--- src/rtl/alu_stream_if.sv ---
// Valid/ready bundle between the ALU stream core and its driver/consumer.
interface alu_stream_if #(
    parameter int WIDTH = 8,
    parameter int OP_W  = 4
);
    logic             in_valid;
    logic             in_ready;
    logic [WIDTH-1:0] a;
    logic [WIDTH-1:0] b;
    logic [OP_W-1:0]  op;
    logic             out_valid;
    logic             out_ready;
    logic [WIDTH-1:0] result;
    logic             carry;
    logic             overflow;
    logic             zero;
    logic             err;

    modport master (
        output in_valid, a, b, op, out_ready,
        input  in_ready, out_valid, result, carry, overflow, zero, err
    );

    modport slave (
        input  in_valid, a, b, op, out_ready,
        output in_ready, out_valid, result, carry, overflow, zero, err
    );
endinterface

--- src/rtl/alu_stream_core.sv ---
// Two-stage valid/ready ALU: stage1 holds operands, stage2 holds result and flags.
module alu_stream_core #(
    parameter int WIDTH = 8,
    parameter int OP_W  = 4
) (
    input logic         clk,
    input logic         rst,
    alu_stream_if.slave io
);
    localparam int SH_W = $clog2(WIDTH);

    localparam logic [OP_W-1:0] OP_ADD = OP_W'(0);
    localparam logic [OP_W-1:0] OP_SUB = OP_W'(1);
    localparam logic [OP_W-1:0] OP_AND = OP_W'(2);
    localparam logic [OP_W-1:0] OP_OR  = OP_W'(3);
    localparam logic [OP_W-1:0] OP_XOR = OP_W'(4);
    localparam logic [OP_W-1:0] OP_NOT = OP_W'(5);
    localparam logic [OP_W-1:0] OP_SHL = OP_W'(6);
    localparam logic [OP_W-1:0] OP_SHR = OP_W'(7);
    localparam logic [OP_W-1:0] OP_INC = OP_W'(8);
    localparam logic [OP_W-1:0] OP_DEC = OP_W'(9);

    logic             s1_valid_q, s1_valid_d;
    logic [WIDTH-1:0] s1_a_q, s1_a_d;
    logic [WIDTH-1:0] s1_b_q, s1_b_d;
    logic [OP_W-1:0]  s1_op_q, s1_op_d;

    logic             s2_valid_q, s2_valid_d;
    logic [WIDTH-1:0] result_q, result_d;
    logic             carry_q, carry_d;
    logic             ovf_q, ovf_d;
    logic             zero_q, zero_d;
    logic             err_q, err_d;

    logic             advance;
    logic             in_ready;
    logic [WIDTH-1:0] rhs;
    logic [WIDTH:0]   sum;
    logic [WIDTH:0]   dif;
    logic [WIDTH-1:0] res_c;
    logic             carry_c, ovf_c, err_c;

    assign advance  = !s2_valid_q || io.out_ready;
    assign in_ready = !s1_valid_q || advance;

    // INC/DEC reuse the adder/subtractor with an implicit operand of 1
    always_comb begin
        rhs = s1_b_q;
        if (s1_op_q == OP_INC || s1_op_q == OP_DEC) rhs = WIDTH'(1);
        sum = {1'b0, s1_a_q} + {1'b0, rhs};
        dif = {1'b0, s1_a_q} - {1'b0, rhs};
    end

    always_comb begin
        res_c   = '0;
        carry_c = 1'b0;
        ovf_c   = 1'b0;
        err_c   = 1'b0;
        case (s1_op_q)
            OP_ADD, OP_INC: begin
                res_c   = sum[WIDTH-1:0];
                carry_c = sum[WIDTH];
                ovf_c   = (s1_a_q[WIDTH-1] == rhs[WIDTH-1]) &&
                          (sum[WIDTH-1] != s1_a_q[WIDTH-1]);
            end
            OP_SUB, OP_DEC: begin
                res_c   = dif[WIDTH-1:0];
                carry_c = dif[WIDTH];
                ovf_c   = (s1_a_q[WIDTH-1] != rhs[WIDTH-1]) &&
                          (dif[WIDTH-1] != s1_a_q[WIDTH-1]);
            end
            OP_AND:  res_c = s1_a_q & s1_b_q;
            OP_OR:   res_c = s1_a_q | s1_b_q;
            OP_XOR:  res_c = s1_a_q ^ s1_b_q;
            OP_NOT:  res_c = ~s1_a_q;
            OP_SHL:  res_c = s1_a_q << s1_b_q[SH_W-1:0];
            OP_SHR:  res_c = s1_a_q >> s1_b_q[SH_W-1:0];
            default: err_c = 1'b1;
        endcase
    end

    always_comb begin
        s1_valid_d = s1_valid_q;
        s1_a_d     = s1_a_q;
        s1_b_d     = s1_b_q;
        s1_op_d    = s1_op_q;
        s2_valid_d = s2_valid_q;
        result_d   = result_q;
        carry_d    = carry_q;
        ovf_d      = ovf_q;
        zero_d     = zero_q;
        err_d      = err_q;
        if (in_ready) begin
            s1_valid_d = io.in_valid;
            if (io.in_valid) begin
                s1_a_d  = io.a;
                s1_b_d  = io.b;
                s1_op_d = io.op;
            end
        end
        // Flags hold their last values when stage2 drains empty
        if (advance) begin
            s2_valid_d = s1_valid_q;
            if (s1_valid_q) begin
                result_d = res_c;
                carry_d  = carry_c;
                ovf_d    = ovf_c;
                zero_d   = (res_c == '0);
                err_d    = err_c;
            end
        end
    end

    always_ff @(posedge clk or posedge rst) begin
        if (rst) begin
            s1_valid_q <= 1'b0;
            s1_a_q     <= '0;
            s1_b_q     <= '0;
            s1_op_q    <= '0;
            s2_valid_q <= 1'b0;
            result_q   <= '0;
            carry_q    <= 1'b0;
            ovf_q      <= 1'b0;
            zero_q     <= 1'b0;
            err_q      <= 1'b0;
        end else begin
            s1_valid_q <= s1_valid_d;
            s1_a_q     <= s1_a_d;
            s1_b_q     <= s1_b_d;
            s1_op_q    <= s1_op_d;
            s2_valid_q <= s2_valid_d;
            result_q   <= result_d;
            carry_q    <= carry_d;
            ovf_q      <= ovf_d;
            zero_q     <= zero_d;
            err_q      <= err_d;
        end
    end

    assign io.in_ready  = in_ready;
    assign io.out_valid = s2_valid_q;
    assign io.result    = result_q;
    assign io.carry     = carry_q;
    assign io.overflow  = ovf_q;
    assign io.zero      = zero_q;
    assign io.err       = err_q;
endmodule

--- src/flat_wrapper.sv ---
// flat-port wrapper written by rule: the top's interface ports become plain ports
module alu_stream_core_flat 
#(
    parameter int WIDTH = 8,
    parameter int OP_W  = 4
)
  (clk, rst, io_in_valid, io_a, io_b, io_op, io_out_ready, io_in_ready, io_out_valid, io_result, io_carry, io_overflow, io_zero, io_err);
  alu_stream_if #(.WIDTH(WIDTH), .OP_W(OP_W)) io_i ();
  input logic clk;
  input logic rst;
  input wire logic [$bits(io_i.in_valid)-1:0] io_in_valid;
  input wire logic [$bits(io_i.a)-1:0] io_a;
  input wire logic [$bits(io_i.b)-1:0] io_b;
  input wire logic [$bits(io_i.op)-1:0] io_op;
  input wire logic [$bits(io_i.out_ready)-1:0] io_out_ready;
  output wire logic [$bits(io_i.in_ready)-1:0] io_in_ready;
  output wire logic [$bits(io_i.out_valid)-1:0] io_out_valid;
  output wire logic [$bits(io_i.result)-1:0] io_result;
  output wire logic [$bits(io_i.carry)-1:0] io_carry;
  output wire logic [$bits(io_i.overflow)-1:0] io_overflow;
  output wire logic [$bits(io_i.zero)-1:0] io_zero;
  output wire logic [$bits(io_i.err)-1:0] io_err;
  assign io_i.in_valid = io_in_valid;
  assign io_i.a = io_a;
  assign io_i.b = io_b;
  assign io_i.op = io_op;
  assign io_i.out_ready = io_out_ready;
  assign io_in_ready = io_i.in_ready;
  assign io_out_valid = io_i.out_valid;
  assign io_result = io_i.result;
  assign io_carry = io_i.carry;
  assign io_overflow = io_i.overflow;
  assign io_zero = io_i.zero;
  assign io_err = io_i.err;
  alu_stream_core #(.WIDTH(WIDTH), .OP_W(OP_W)) u_core (.clk(clk), .rst(rst), .io(io_i));
endmodule
--- config.mk ---
export PLATFORM = ihp-sg13g2
export DESIGN_NAME = alu_stream_core_flat
export DESIGN_NICKNAME = d
export VERILOG_FILES = /design/src/rtl/alu_stream_if.sv /design/src/rtl/alu_stream_core.sv /design/src/flat_wrapper.sv
export SDC_FILE = /design/constraint.sdc
export NUM_CORES = 1
export LEC_CHECK = 0
export BUFFER_PORTS_ARGS = -buffer_cell sg13g2_buf_2
export CORE_ASPECT_RATIO = 1.5
export CORE_UTILIZATION = 40
export CTS_BUF_LIST = sg13g2_buf_4 sg13g2_buf_8 sg13g2_buf_16
export DETAILED_ROUTE_END_ITERATION = 10
export HOLD_SLACK_MARGIN = 0.05
export PLACE_DENSITY_LB_ADDON = 0.3
export SYNTH_ARGS = -nofsm -noshare
export SYNTH_HDL_FRONTEND = slang
export SYNTH_SLANG_ARGS = --single-unit
export TNS_END_PERCENT = 10
--- constraint.sdc ---
create_clock -name clk -period 3 [get_ports clk]
set_clock_uncertainty 0.2 [all_clocks]
set_input_delay 0.9 -clock clk [delete_from_list [all_inputs] [get_ports clk]]
set_output_delay 0.9 -clock clk [all_outputs]
set_load 0.01 [all_outputs]
After elaboration in Yosys (flattened, before gate mapping):

Cells that the tools add are included.
W data, S select, Z words.

* flip-flop bits (word level): 34
* input bits: 24
* output and inout bits: 14
* word-level logic and storage cells: 50

* add/sub/neg operators: 2
* equal/unequal tests: 13
* shift operators: 2
* multiplexer cells: 5
* bitwise gates (word level): 4
* reduce and logical (&&, ||, !) cells: 14

Operators with widths (number)
* $pmux W8 S8: 1
* $eq A4 B3 Y1 const B: 4
* $reduce_or A10 Y1: 1
* $add A8 B8 Y9: 1
* $sub A8 B8 Y9: 1
* $and A8 B8 Y8: 1
* $eq A4 B2 Y1 const B: 2
* $eq A4 B4 Y1 const B: 2
* $logic_not A8 Y1: 1
* $mux W8: 1
* $not A8 Y8: 1
* $or A8 B8 Y8: 1
* $shl A8 B3 Y8: 1
* $shr A8 B3 Y8: 1
* $xor A8 B8 Y8: 1
* $eq A4 B1 Y1 const B: 1
* $logic_not A4 Y1: 1
* $pmux W1 S2: 2
* $reduce_and A2 Y1: 2
* $reduce_or A2 Y1: 2
* $logic_or A1 B1 Y1: 3
* $ne A1 B1 Y1: 3
* $logic_and A1 B1 Y1: 2
* $logic_not A1 Y1: 2
* 2 further kinds: 2

Logic depth before layout (Yosys ltp):

Gate-level depths: netlist of run 1.

* depth in word-level cells: 7
* mapped depth: 16
* mapped depth without buffers: 11

Worst setup path before layout of run 1:

OpenSTA, ideal clock, no wires.

* path type: in2out
* start point: input port io_out_ready
* end point: output port io_in_ready
* arrival time: 1.060 ns
* data required time: 1.900 ns
* setup slack: 0.840 ns
* stages on the path: 1
* buffers on the path: 0
* path through: nand3b_1

* word-level cells in the longest chain between the ends: 2

RTL lines
* start: declaration: RTL line flat_wrapper.sv:15 `input wire logic [$bits(io_i.out_ready)-1:0] io_out_ready;`
* $logic_or A1 B1 Y1: RTL line alu_stream_core.sv:43 `assign advance = !s2_valid_q || io.out_ready;`
* $logic_or A1 B1 Y1: RTL line alu_stream_core.sv:44 `assign in_ready = !s1_valid_q || advance;`
* end: declaration: RTL line flat_wrapper.sv:16 `output wire logic [$bits(io_i.in_ready)-1:0] io_in_ready;`

Every way passes these cells.

Worst setup path in the final report of run 1:

* start point: register u_core.s1_op_q[1]
* end point: register u_core.zero_q, in the netlist u_core.io.zero

* word-level cells in the longest chain between the ends: 6
* elaborated cells on any way between the ends: 18
* those cells by class: add/sub: 2; eq/ne: 9; mux: 2; reduce/logical: 5

RTL lines
* start: declaration: RTL line alu_stream_core.sv:26 `logic [OP_W-1:0] s1_op_q, s1_op_d;`
* start signal: assignment: RTL line alu_stream_core.sv:130 `s1_op_q <= s1_op_d;`
* $eq A4 B4 Y1: RTL line alu_stream_core.sv:49, alu_stream_core.sv:59
* $logic_or A1 B1 Y1: RTL line alu_stream_core.sv:49 `if (s1_op_q == OP_INC || s1_op_q == OP_DEC) rhs = WIDTH'(1);`
* $mux W8: RTL line alu_stream_core.sv:49
* $sub A8 B8 Y9 or $add A8 B8 Y9 (tied branches): RTL line alu_stream_core.sv:51, alu_stream_core.sv:50
* $pmux W8 S8 (*): RTL line alu_stream_core.sv:59 `case (s1_op_q)`
* $logic_not A8 Y1 (*): RTL line alu_stream_core.sv:108 `zero_d = (res_c == '0);`
* end signal: assignment: RTL line alu_stream_core.sv:135 `zero_q <= zero_d;`
* end: declaration: RTL line alu_stream_core.sv:32 `logic zero_q, zero_d;`

Mark *: on every way between the ends. The rest lies on a longest branch, timed or not.
A chain may end at the register's enable or synchronous reset.

==> metrics.md, run 1 <==
| Metric | Value |
|---|---|
| Iteration-0 DRC Markers | approximately 360 |
| Clock insertion delay at the later pin of the skew report | 0.17 ns |
| Reg-to-reg startpoint | u_core.s1_op_q[1] |
| CTS tree | built |
| Share of cells above drive strength 1 | 0.0963 |
| CP delay by family, top | compound AO/OA/AOI/OAI gates |
| Worst Path Required | 2.84 ns |
| Total core area | between 10000 and 15000 µm² |
| DR pass1 iterations | 5 |
| Ant. Diodes | 0 |
| Worst Hold Endpoint | u_core.io.zero |
| Final Util | 0.446 |
| Reg2reg setup slack | 0.37 ns |
| Worst Hold Path Cells | 2 |
| Worst Path Max Fanout | 7 |
| Hold Fails Final Rpt | 0 |
| Die area | about 25000 µm² |
| Min-delay src | u_core.io.zero |
| CP bufs+invs | 1 |
| NumNets Final | 539 |
| Most common cell after layout, fill and taps aside | o21ai_1 |
| Final Max Tran Viols | 0 |
| Slew margin rel. | 0.847 |
| Peak VDD IR | 3.19 mV |
| Register area share after synthesis | 0.280 |
| Post-CTS Repair Setup Buffers | 0 |
| Synthesized Nets | 482 |
| CP endpoint kind | register |
| Cts hold-fix bufs | 0 |
| Synth Register Bits | 34 |
| Vias after detailed routing | 3661 |
| # clock sinks | 34 |
| # fillers | 943 |
| Slowest cell on crit path | o21ai_1 |
| Mapped Area | slightly below 6000 µm² |
| Power Density | 290 nW/µm² |
| Leakage | about 530 nW |
| Most frequent cells in the layout | 57 x o21ai_1, 54 x nor2_1, 51 x buf_1 |
| Antenna violations before repair | 0 |
| Vias in the first global route | 3304 |
| Routed Antenna Nets | 0 |
| Largest net degree at the start of global routing | 9 |
| Htree depth | 3 |
| Total grt overflow | 0 |
| Min-delay worst type | reg2reg |
| IO Pins | 38 |
| R2r endpoint | u_core.io.zero |
| Setup Crit Path Kind | reg2reg |
| Max incr delay on CP | 0.36 ns |
| Area delta synth->final | 9.30% |
| CP Data Arrival Time | between 2 and 2.5 ns |
| Vias/cell | 7.05 |
| Distinct cells, synth | 31 |
| Cells after Synth | 458 |
| Synth Warn # | 1 |
| R2R cell count | 12 |
| Placer Congestion | 0.484 |
| Max clock buf depth | 2 |
| DRC Markers | 0 |
| Total CTS buffers | 9 |
| Endpoints failing setup | 0 |
| DP Wirelength | between 10000 and 15000 µm |
| Tap Count | 0 |
| Worst-margin pin slew | around 0.38 ns |
| Tcrit/Tclk final | 0.875 |
| Routed WL | 14600 µm |
| Max-fanout violation count | 0 |
| Worst path cell trace | or2_1 -> o21ai_1 -> buf_1 -> a22oi_1 -> a22oi_1 -> o21ai_1 -> nand3b_1 -> a22oi_1 -> mux2_1 -> nor4_2 -> nand2_1 -> o21ai_1 |
| Port bufs | 37 |
| Setup TNS Final | 0 ns |
| First-pass GRT wire length | roughly 22000 µm |
| Crit start category | register |
| Final min period | 2.63 ns |
| Avg WL per Cell | roughly 28 µm |
| Mean post-synth cell area | 13.0 µm² |
| Die width | 135 µm |
| Starting Density | 0.408 |
| Tot GR Track Use | 0.0814 |
| Clk root buf | buf_8 |
| Fmax | 381 MHz |
| Unrepaired setup endpoints after global routing | no |
| Post-CTS sizing | 0 |
| Status | complete, no violations |
| Max Cap Violations | 0 |
| Die Height | 184 µm |
| Reg clk slew, reported paths | 0.03 ns |
| Row cnt | 39 |
==> worst min-delay path, delay by kind of cell (launching register included) <==
family | cells | cell delay, ns
flip-flops | 1 | 0.17
AND/OR/NAND/NOR | 1 | 0.04
AO/OA/AOI/OAI | 1 | 0.04
==> power by group <==
part	internal, mW	switching (mW)	total, mW
logic	0.301	0.434	0.735
clock network	0.226	0.142	0.368
registers	0.734	0.0502	0.784
total	1.26	0.626	1.89
==> per-stage QoR <==
step,cells,setup WS (ns),hold slack (ns),power [mW],instance area (µm²)
2_1_floorplan,458,0.840,0.0828,1.32,5950
3_3_place_gp,504,0.514,0.0766,1.50,6260
3_5_place_dp,504,0.438,0.0794,1.51,6260
4_1_cts,519,0.418,0.0872,1.89,6510
5_1_grt,519,0.214,0.105,1.99,6510
6_report,519,0.375,0.0823,1.89,6510
==> kinds of logic after synthesis <==
kind of cell	count (synthesis)	synth area share
flops	34	0.280
simple gates	184	0.269
mux	39	0.119
xor+xnor	9	0.0219
compound gates	136	0.231
buf+inv	56	0.0796
==> how the worst max path moves through the flow <==
stage                                end         startpoint  cells past startpoint
after global routing      u_core.io.zero  u_core.s1_op_q[1]                     12
after floorplan              io_in_ready       io_out_ready                      1
final                     u_core.io.zero  u_core.s1_op_q[1]                     12
after global placement    u_core.io.zero  u_core.s1_op_q[2]                     11
after CTS                 u_core.io.zero  u_core.s1_op_q[1]                     12
after detailed placement  u_core.io.zero  u_core.s1_op_q[1]                     12
==> area by class of cell <==
class	instances	area, µm²	area share
multi-input combinational	368	3810	0.586
clock inverter	6	32.7	0.00502
timing repair buffer	88	706	0.108
inverter	14	76.2	0.0117
sequential	34	1670	0.256
clock buffer	9	212	0.0326
==> Yosys cell counts, drive strengths merged <==
library cell,count,area (µm²)
or4,1,14.5
nand3,13,118
a22oi,21,228
and3,5,63.5
and4,3,43.5
xor2,2,29.0
and2,16,145
nand2b,9,81.6
buf,42,397
nor2b,8,72.6
o21ai,57,517
nand2,44,319
mux2,39,708
nor3,8,72.6
or3,3,38.1
inv,14,76.2
a21o,7,88.9
nor4,6,87.1
dfrbpq,34,1670
a221oi,12,174
or2,4,36.3
a21oi,39,365
nor2,54,392
xnor2,7,102
nand3b,5,63.5
nand4,5,54.4
==> metal layers <==
metal | vias up | global-route usage | wire [µm]
Metal1 | 1764 | - | -
Metal5 | - | 0 | 23
Metal2 | 1660 | 0.231 | 7770
Metal3 | 235 | 0.105 | 5420
Metal4 | 2 | 0.00410 | 1370
==> registers in the layout, indices dropped and copies added (netlist names) <==
signal and count:
u_core.io.carry 1, u_core.io.zero 1, u_core.io.err 1, u_core.s1_valid_q 1
u_core.s1_a_q 8, u_core.io.result 8, u_core.s1_op_q 4, u_core.s1_b_q 8
u_core.io.overflow 1, u_core.io.out_valid 1
(Power assumes the default switching activity.)
==> run 2, diff against run 1 <==
==> constraint.sdc (replaced) <==
create_clock -name clk -period 2.4 [get_ports clk]
set_clock_uncertainty 0.2 [all_clocks]
set_input_delay 0.72 -clock clk [delete_from_list [all_inputs] [get_ports clk]]
set_output_delay 0.72 -clock clk [all_outputs]
set_load 0.01 [all_outputs]
==> run 2 against run 1 <==
Compared with the run above:
- hold slack better by 0.00087 ns
- die area did not move
- sequential share of layout area decreased by 0.52 points
- flip-flop and latch count stayed put
- critical path depth unchanged
- cell count grew 2.7%
- design area rose by 2.3%
- total power is 26% higher
- routed wire length is 1.5% higher
- via count grew 1.4%
==> metrics.md, run 2 (synthesis results as in run 1) <==
| Metric | Value |
|---|---|
| Max incr delay on CP | approximately 0.25 ns |
| Die Height | 184 µm |
| Starting Density | 0.408 |
| Max Cap Violations | 0 |
| Tap Count | 0 |
| DRC Markers | 0 |
| Clock insertion delay at the later pin of the skew report | 0.17 ns |
| Psw | 785 µW |
| Area delta synth->final | 11.8% |
| Avg WL per Cell | 27.8 µm |
| Design area | 6660 µm² |
| Vias in the first global route | 3477 |
| Worst-margin pin slew | 0.370 ns |
| Peak VDD IR | 3.05 mV |
| DP Wirelength | 11900 µm |
| CP Data Arrival Time | 2.09 ns |
| Status | complete, no violations |
| NumNets Final | 553 |
| Placed instance area | 6370 µm² |
| Die area | 24800 µm² |
| Crit start category | register |
| Clock power frac | 0.191 |
| Fmax | between 400 and 500 MHz |
| Placer Congestion | approximately 0.49 |
| Row cnt | 39 |
| CP endpoint kind | register |
| Sequential share of power | 0.414 |
| Total power | 2.38 mW |
| Worst path cell trace | inv_1 -> buf_1 -> a21oi_1 -> a22oi_1 -> a221oi_1 -> or3_1 -> o21ai_1 -> a22oi_1 -> mux2_1 -> nor4_2 -> nand2_1 -> o21ai_1 |
| Reg2reg setup slack | approximately 0.15 ns |
| Final Max Tran Viols | 0 |
| Total grt overflow | 0 |
| Min-delay worst type | reg2reg |
| Final min period | 2.25 ns |
| Most frequent cells in the layout | 60 x buf_1, 57 x o21ai_1, 53 x nor2_1 |
| # clock sinks | 34 |
| Reg clk slew, reported paths | around 0.030 ns |
| CTS tree | built |
| Total core area | 14600 µm² |
| Setup TNS Final | 0 ns |
| Routed WL | roughly 15000 µm |
| Iteration-0 DRC Markers | ~310 |
| Share of cells above drive strength 1 | 0.111 |
| Power Density | 358 nW/µm² |
| Max clock buf depth | 2 |
| Antenna violations before repair | 0 |
| Vias after detailed routing | 3714 |
| Setup Crit Path Kind | reg2reg |
| Die width | 135 µm |
| Leakage | between 500 and 600 nW |
| DR pass1 iterations | 4 |
| Endpoints failing setup | 0 |
| Worst Path Required | 2.24 ns |
| Max-fanout violation count | 0 |
| Unrepaired setup endpoints after global routing | no |
| Internal Pwr Total | 1.60 mW |
| Most common cell after layout, fill and taps aside | buf_1 |
| Htree depth | 3 |
| Ant. Diodes | 0 |
| Slew margin rel. | 0.852 |
| Min-delay src | u_core.io.zero |
| Slowest cell on crit path | dfrbpq_1 |
| Port bufs | 37 |
| Tot GR Track Use | 0.0830 |
| CP bufs+invs | 2 |
| Vias/cell | 6.97 |
| Worst Path Max Fanout | 6 |
| Hold Fails Final Rpt | 0 |
| CP delay by family, top | compound AO/OA/AOI/OAI gates |
| Tcrit/Tclk final | 0.937 |
| Logic pwr share | 0.395 |
| Reg-to-reg startpoint | u_core.s1_a_q[1] |
| Routed Antenna Nets | 0 |
| First-pass GRT wire length | 22900 µm |
| IO Pins | 38 |
| Largest net degree at the start of global routing | 9 |
| Total CTS buffers | 9 |
| Final worst slack | 0.151 ns |
| Clk root buf | buf_8 |
| Sw frac | 0.329 |
| Critical path origin | u_core.s1_a_q[1] |
| Dpl ws | 0.0877 ns |
## run 2: cell count changes in the layout (fill, tap and decap cells not counted)
cell | previous run | this run
dfrbpq_1 | 34 | 32
nor2_2 | 0 | 1
buf_8 | 9 | 11
nor2_1 | 54 | 53
and4_1 | 3 | 2
dfrbpq_2 | 0 | 2
and4_2 | 0 | 1
buf_2 | 37 | 40
buf_1 | 51 | 60
## run 2: power groups by stage
stage	combinational, mW	clock (mW)	sequential [mW]
global placement	0.904	0	0.989
finish	0.940	0.455	0.986
global route	1.03	0.490	1.00
detailed placement	0.914	0	0.992
CTS	0.918	0.464	0.987
floorplan	0.686	0	0.968
## run 2: tightest hold or removal path: stages (launching register included)
cell      delay (ns)
dfrbpq_1        0.17
nand2_1         0.04
o21ai_1         0.04
## run 2: final cells by class
cell class / count / area, µm²
clock buffer: 9 / 212
clock inverter: 6 / 32.7
fill: 936 / 7920
inverter: 14 / 76.2
multi-input combinational: 368 / 3820
sequential: 34 / 1670
timing repair buffer: 102 / 846
## run 2: metal layers
layer | vias up | GRT usage | wire length, µm
Metal5 | - | 0 | 48
Metal2 | 1684 | 0.229 | 7680
Metal3 | 227 | 0.107 | 5560
Metal4 | 7 | 0.0112 | 1520
Metal1 | 1796 | - | -
## run 2: path summary, 6_finish.rpt
path / end / cells past startpoint
worst min register to register: u_core.io.zero / 2
worst min-delay path: u_core.io.zero / 2
worst max-delay path: u_core.io.zero / 12
max in group asynchronous: u_core.s1_b_q[4] / 4
worst max register to register: u_core.io.zero / 12
min in group asynchronous: u_core.s1_a_q[4] / 2
## run 2: metrics by stage
stage	hold WS [ns]	cells	utilization
after floorplan	0.0828	458	-
after global placement	0.0831	514	0.437
after detailed placement	0.0796	514	0.437
after CTS	0.0873	529	0.454
after global routing	0.105	533	0.457
final	0.0831	533	0.457
## run 2: what timing repair did
item,CTS,global route
hold buffers,0,0
endpoints found under the setup margin,0,4
resized for setup,0,5
setup buffers,0,4
==> run 3, diff against run 2 <==
--- a/config.mk
+++ b/config.mk
@@ -6,12 +6,14 @@
 export NUM_CORES = 1
 export LEC_CHECK = 0
 export BUFFER_PORTS_ARGS = -buffer_cell sg13g2_buf_2
+export CAP_MARGIN = 20
 export CORE_ASPECT_RATIO = 1.5
 export CORE_UTILIZATION = 40
 export CTS_BUF_LIST = sg13g2_buf_4 sg13g2_buf_8 sg13g2_buf_16
 export DETAILED_ROUTE_END_ITERATION = 10
 export HOLD_SLACK_MARGIN = 0.05
 export PLACE_DENSITY_LB_ADDON = 0.3
+export RECOVER_POWER = 50
 export SYNTH_ARGS = -nofsm -noshare
 export SYNTH_HDL_FRONTEND = slang
 export SYNTH_SLANG_ARGS = --single-unit
==> run 3 against run 2 <==
Compared with the run above:
- critical path type unchanged
- first-iteration DRC count fell by 8.3%
- sequential share of layout area rose by 0.096 points
- sequential power barely moved
- largest cell class unchanged
- core utilization fell by 0.17 points
==> metrics.md, run 3 (synthesis results as in run 1) <==
| Metric | Value |
|---|---|
| Die width | 135 µm |
| Tap Count | 0 |
| IO Pins | 38 |
| CP Data Arrival Time | 2.10 ns |
| Setup Crit Path Kind | reg2reg |
| Row cnt | 39 |
| Max-fanout violation count | 0 |
| Worst path cell trace | or2_1 -> o21ai_1 -> buf_1 -> a221oi_1 -> a221oi_1 -> or3_1 -> o21ai_1 -> and4_2 -> mux2_1 -> nor4_2 -> nand2_1 -> o21ai_1 |
| Leakage | about 520 nW |
| Reg2reg setup slack | 0.14 ns |
| Reg clk slew, reported paths | 0.03 ns |
| Min-delay src | u_core.io.zero |
| Final Max Tran Viols | 0 |
| Multi-input logic area | 3820 µm² |
| Tcrit/Tclk final | 0.940 |
| Peak VDD IR | a little over 3 mV |
| Worst-margin pin slew | around 0.37 ns |
| Total CTS buffers | 9 |
| Clk root buf | buf_8 |
| Die area | 24800 µm² |
| R2R cell count | 12 |
| Most used cell along the critical path | o21ai_1 |
| Placer Congestion | 0.487 |
| Largest net degree at the start of global routing | 9 |
| Area delta synth->final | 11.4% |
| Die Height | 184 µm |
| Final worst slack | 0.144 ns |
| Min-delay worst type | reg2reg |
| Slowest cell on crit path | a221oi_1 |
| Antenna violations before repair | 0 |
| Max incr delay on CP | 0.24 ns |
| Worst Hold Endpoint | u_core.io.zero |
| Worst Path Max Fanout | 7 |
| Total grt overflow | 0 |
| Htree depth | 3 |
| Fmax | approximately 440 MHz |
| Status | complete, no violations |
| Layout Cells excl Fill | 533 |
| CP endpoint kind | register |
| DP Wirelength | between 10000 and 15000 µm |
| Reg-to-reg startpoint | u_core.s1_op_q[1] |
| Routed Antenna Nets | 0 |
| NumNets Final | 553 |
| Port bufs | 37 |
| Slew margin rel. | 0.853 |
| CP bufs+invs | 1 |
| R2r endpoint | u_core.io.zero |
| Dpl ws | 0.0877 ns |
| First-pass GRT wire length | 22900 µm |
| Most frequent cells in the layout | 74 x buf_1, 57 x o21ai_1, 53 x nor2_1 |
| Vias after detailed routing | 3711 |
| Iteration-0 DRC Markers | 287 |
| Share of cells above drive strength 1 | 0.0844 |
| Vias in the first global route | 3477 |
| Avg WL per Cell | 27.7 µm |
| DRC Markers | 0 |
| Power Density | 357 nW/µm² |
| Starting Density | 0.408 |
| Setup TNS Final | 0 ns |
| Worst Path Required | 2.24 ns |
| CTS tree | built |
| Max clock buf depth | 2 |
| Max Cap Violations | 0 |
| Endpoints failing setup | 0 |
| Total core area | 14600 µm² |
| Most common cell after layout, fill and taps aside | buf_1 |
| Vias/cell | 6.96 |
| Tot GR Track Use | 0.0830 |
| Hold Fails Final Rpt | 0 |
| Routed WL | 14800 µm |
| Final min period | about 2.3 ns |
| Worst Hold Path Cells | 2 |
| # clock sinks | 34 |
| Cell count after placement | 514 |
| # fillers | 946 |
| Sequential cell area | between 1500 and 2000 µm² |
| Ant. Diodes | 0 |
| Crit start category | register |
| CP delay by family, top | simple AND/OR/NAND/NOR gates |
| Clock insertion delay at the later pin of the skew report | about 0.17 ns |
| Unrepaired setup endpoints after global routing | no |
| DR pass1 iterations | 4 |
## run 3: changes by cell type in the layout (fill, tap and decap cells not counted)
cell   change
buf_1     +14
buf_2     -14
## run 3: final cells by class
type	count	share of cell area
repair buffers	102	0.124
inverters	14	0.0115
clock buffers	9	0.0320
multi-input cells	368	0.576
flip-flops and latches	34	0.252
clock inverters	6	0.00493
## run 3: report_power, final
part | switching [mW] | total, mW | internal (mW)
sequential | 0.0659 | 0.985 | 0.919
combinational | 0.545 | 0.926 | 0.381
clock | 0.173 | 0.456 | 0.282
total | 0.783 | 2.37 | 1.58
## run 3: metrics by stage
stage	hold WS (ns)	utilization	power, mW	instance area, µm²
global route	0.104	0.455	2.51	6630
finish	0.0804	0.455	2.37	6630
floorplan	0.0828	-	1.65	5950
global placement	0.0831	0.437	1.89	6370
detailed placement	0.0796	0.437	1.91	6370
CTS	0.0873	0.454	2.37	6620
## run 3: worst reg2reg max path: stages, from the launching register on
cell and delay, ns:
dfrbpq_2 0.22, or2_1 0.11, o21ai_1 0.08, buf_1 0.11, a221oi_1 0.24, a221oi_1 0.11
or3_1 0.24, o21ai_1 0.11, and4_2 0.22, mux2_1 0.19, nor4_2 0.15, nand2_1 0.08
o21ai_1 0.08
## run 3: worst max path at each step
stage               slack (ns)             end  cells after the start         startpoint
finish                    0.14  u_core.io.zero                     12  u_core.s1_op_q[1]
global route              0.01  u_core.io.zero                     12   u_core.s1_a_q[1]
global placement          0.16  u_core.io.zero                     11  u_core.s1_op_q[1]
detailed placement        0.09  u_core.io.zero                     12  u_core.s1_op_q[1]
CTS                       0.08  u_core.io.zero                     11  u_core.s1_op_q[1]
floorplan                 0.26  u_core.io.zero                     16  u_core.s1_op_q[1]
## run 3: metal layers
metal | wire length [µm] | track usage
Metal2 | 7700 | 0.229
Metal3 | 5560 | 0.107
Metal4 | 1490 | 0.0112
Metal5 | 21 | 0
## run 3: repair_timing
| item | 4_1_cts | 5_1_grt |
|---|---|---|
| setup buffers | 0 | 4 |
| setup endpoints to repair | 0 | 4 |
| gates resized for setup | 0 | 5 |
| hold buffers | 0 | 0 |
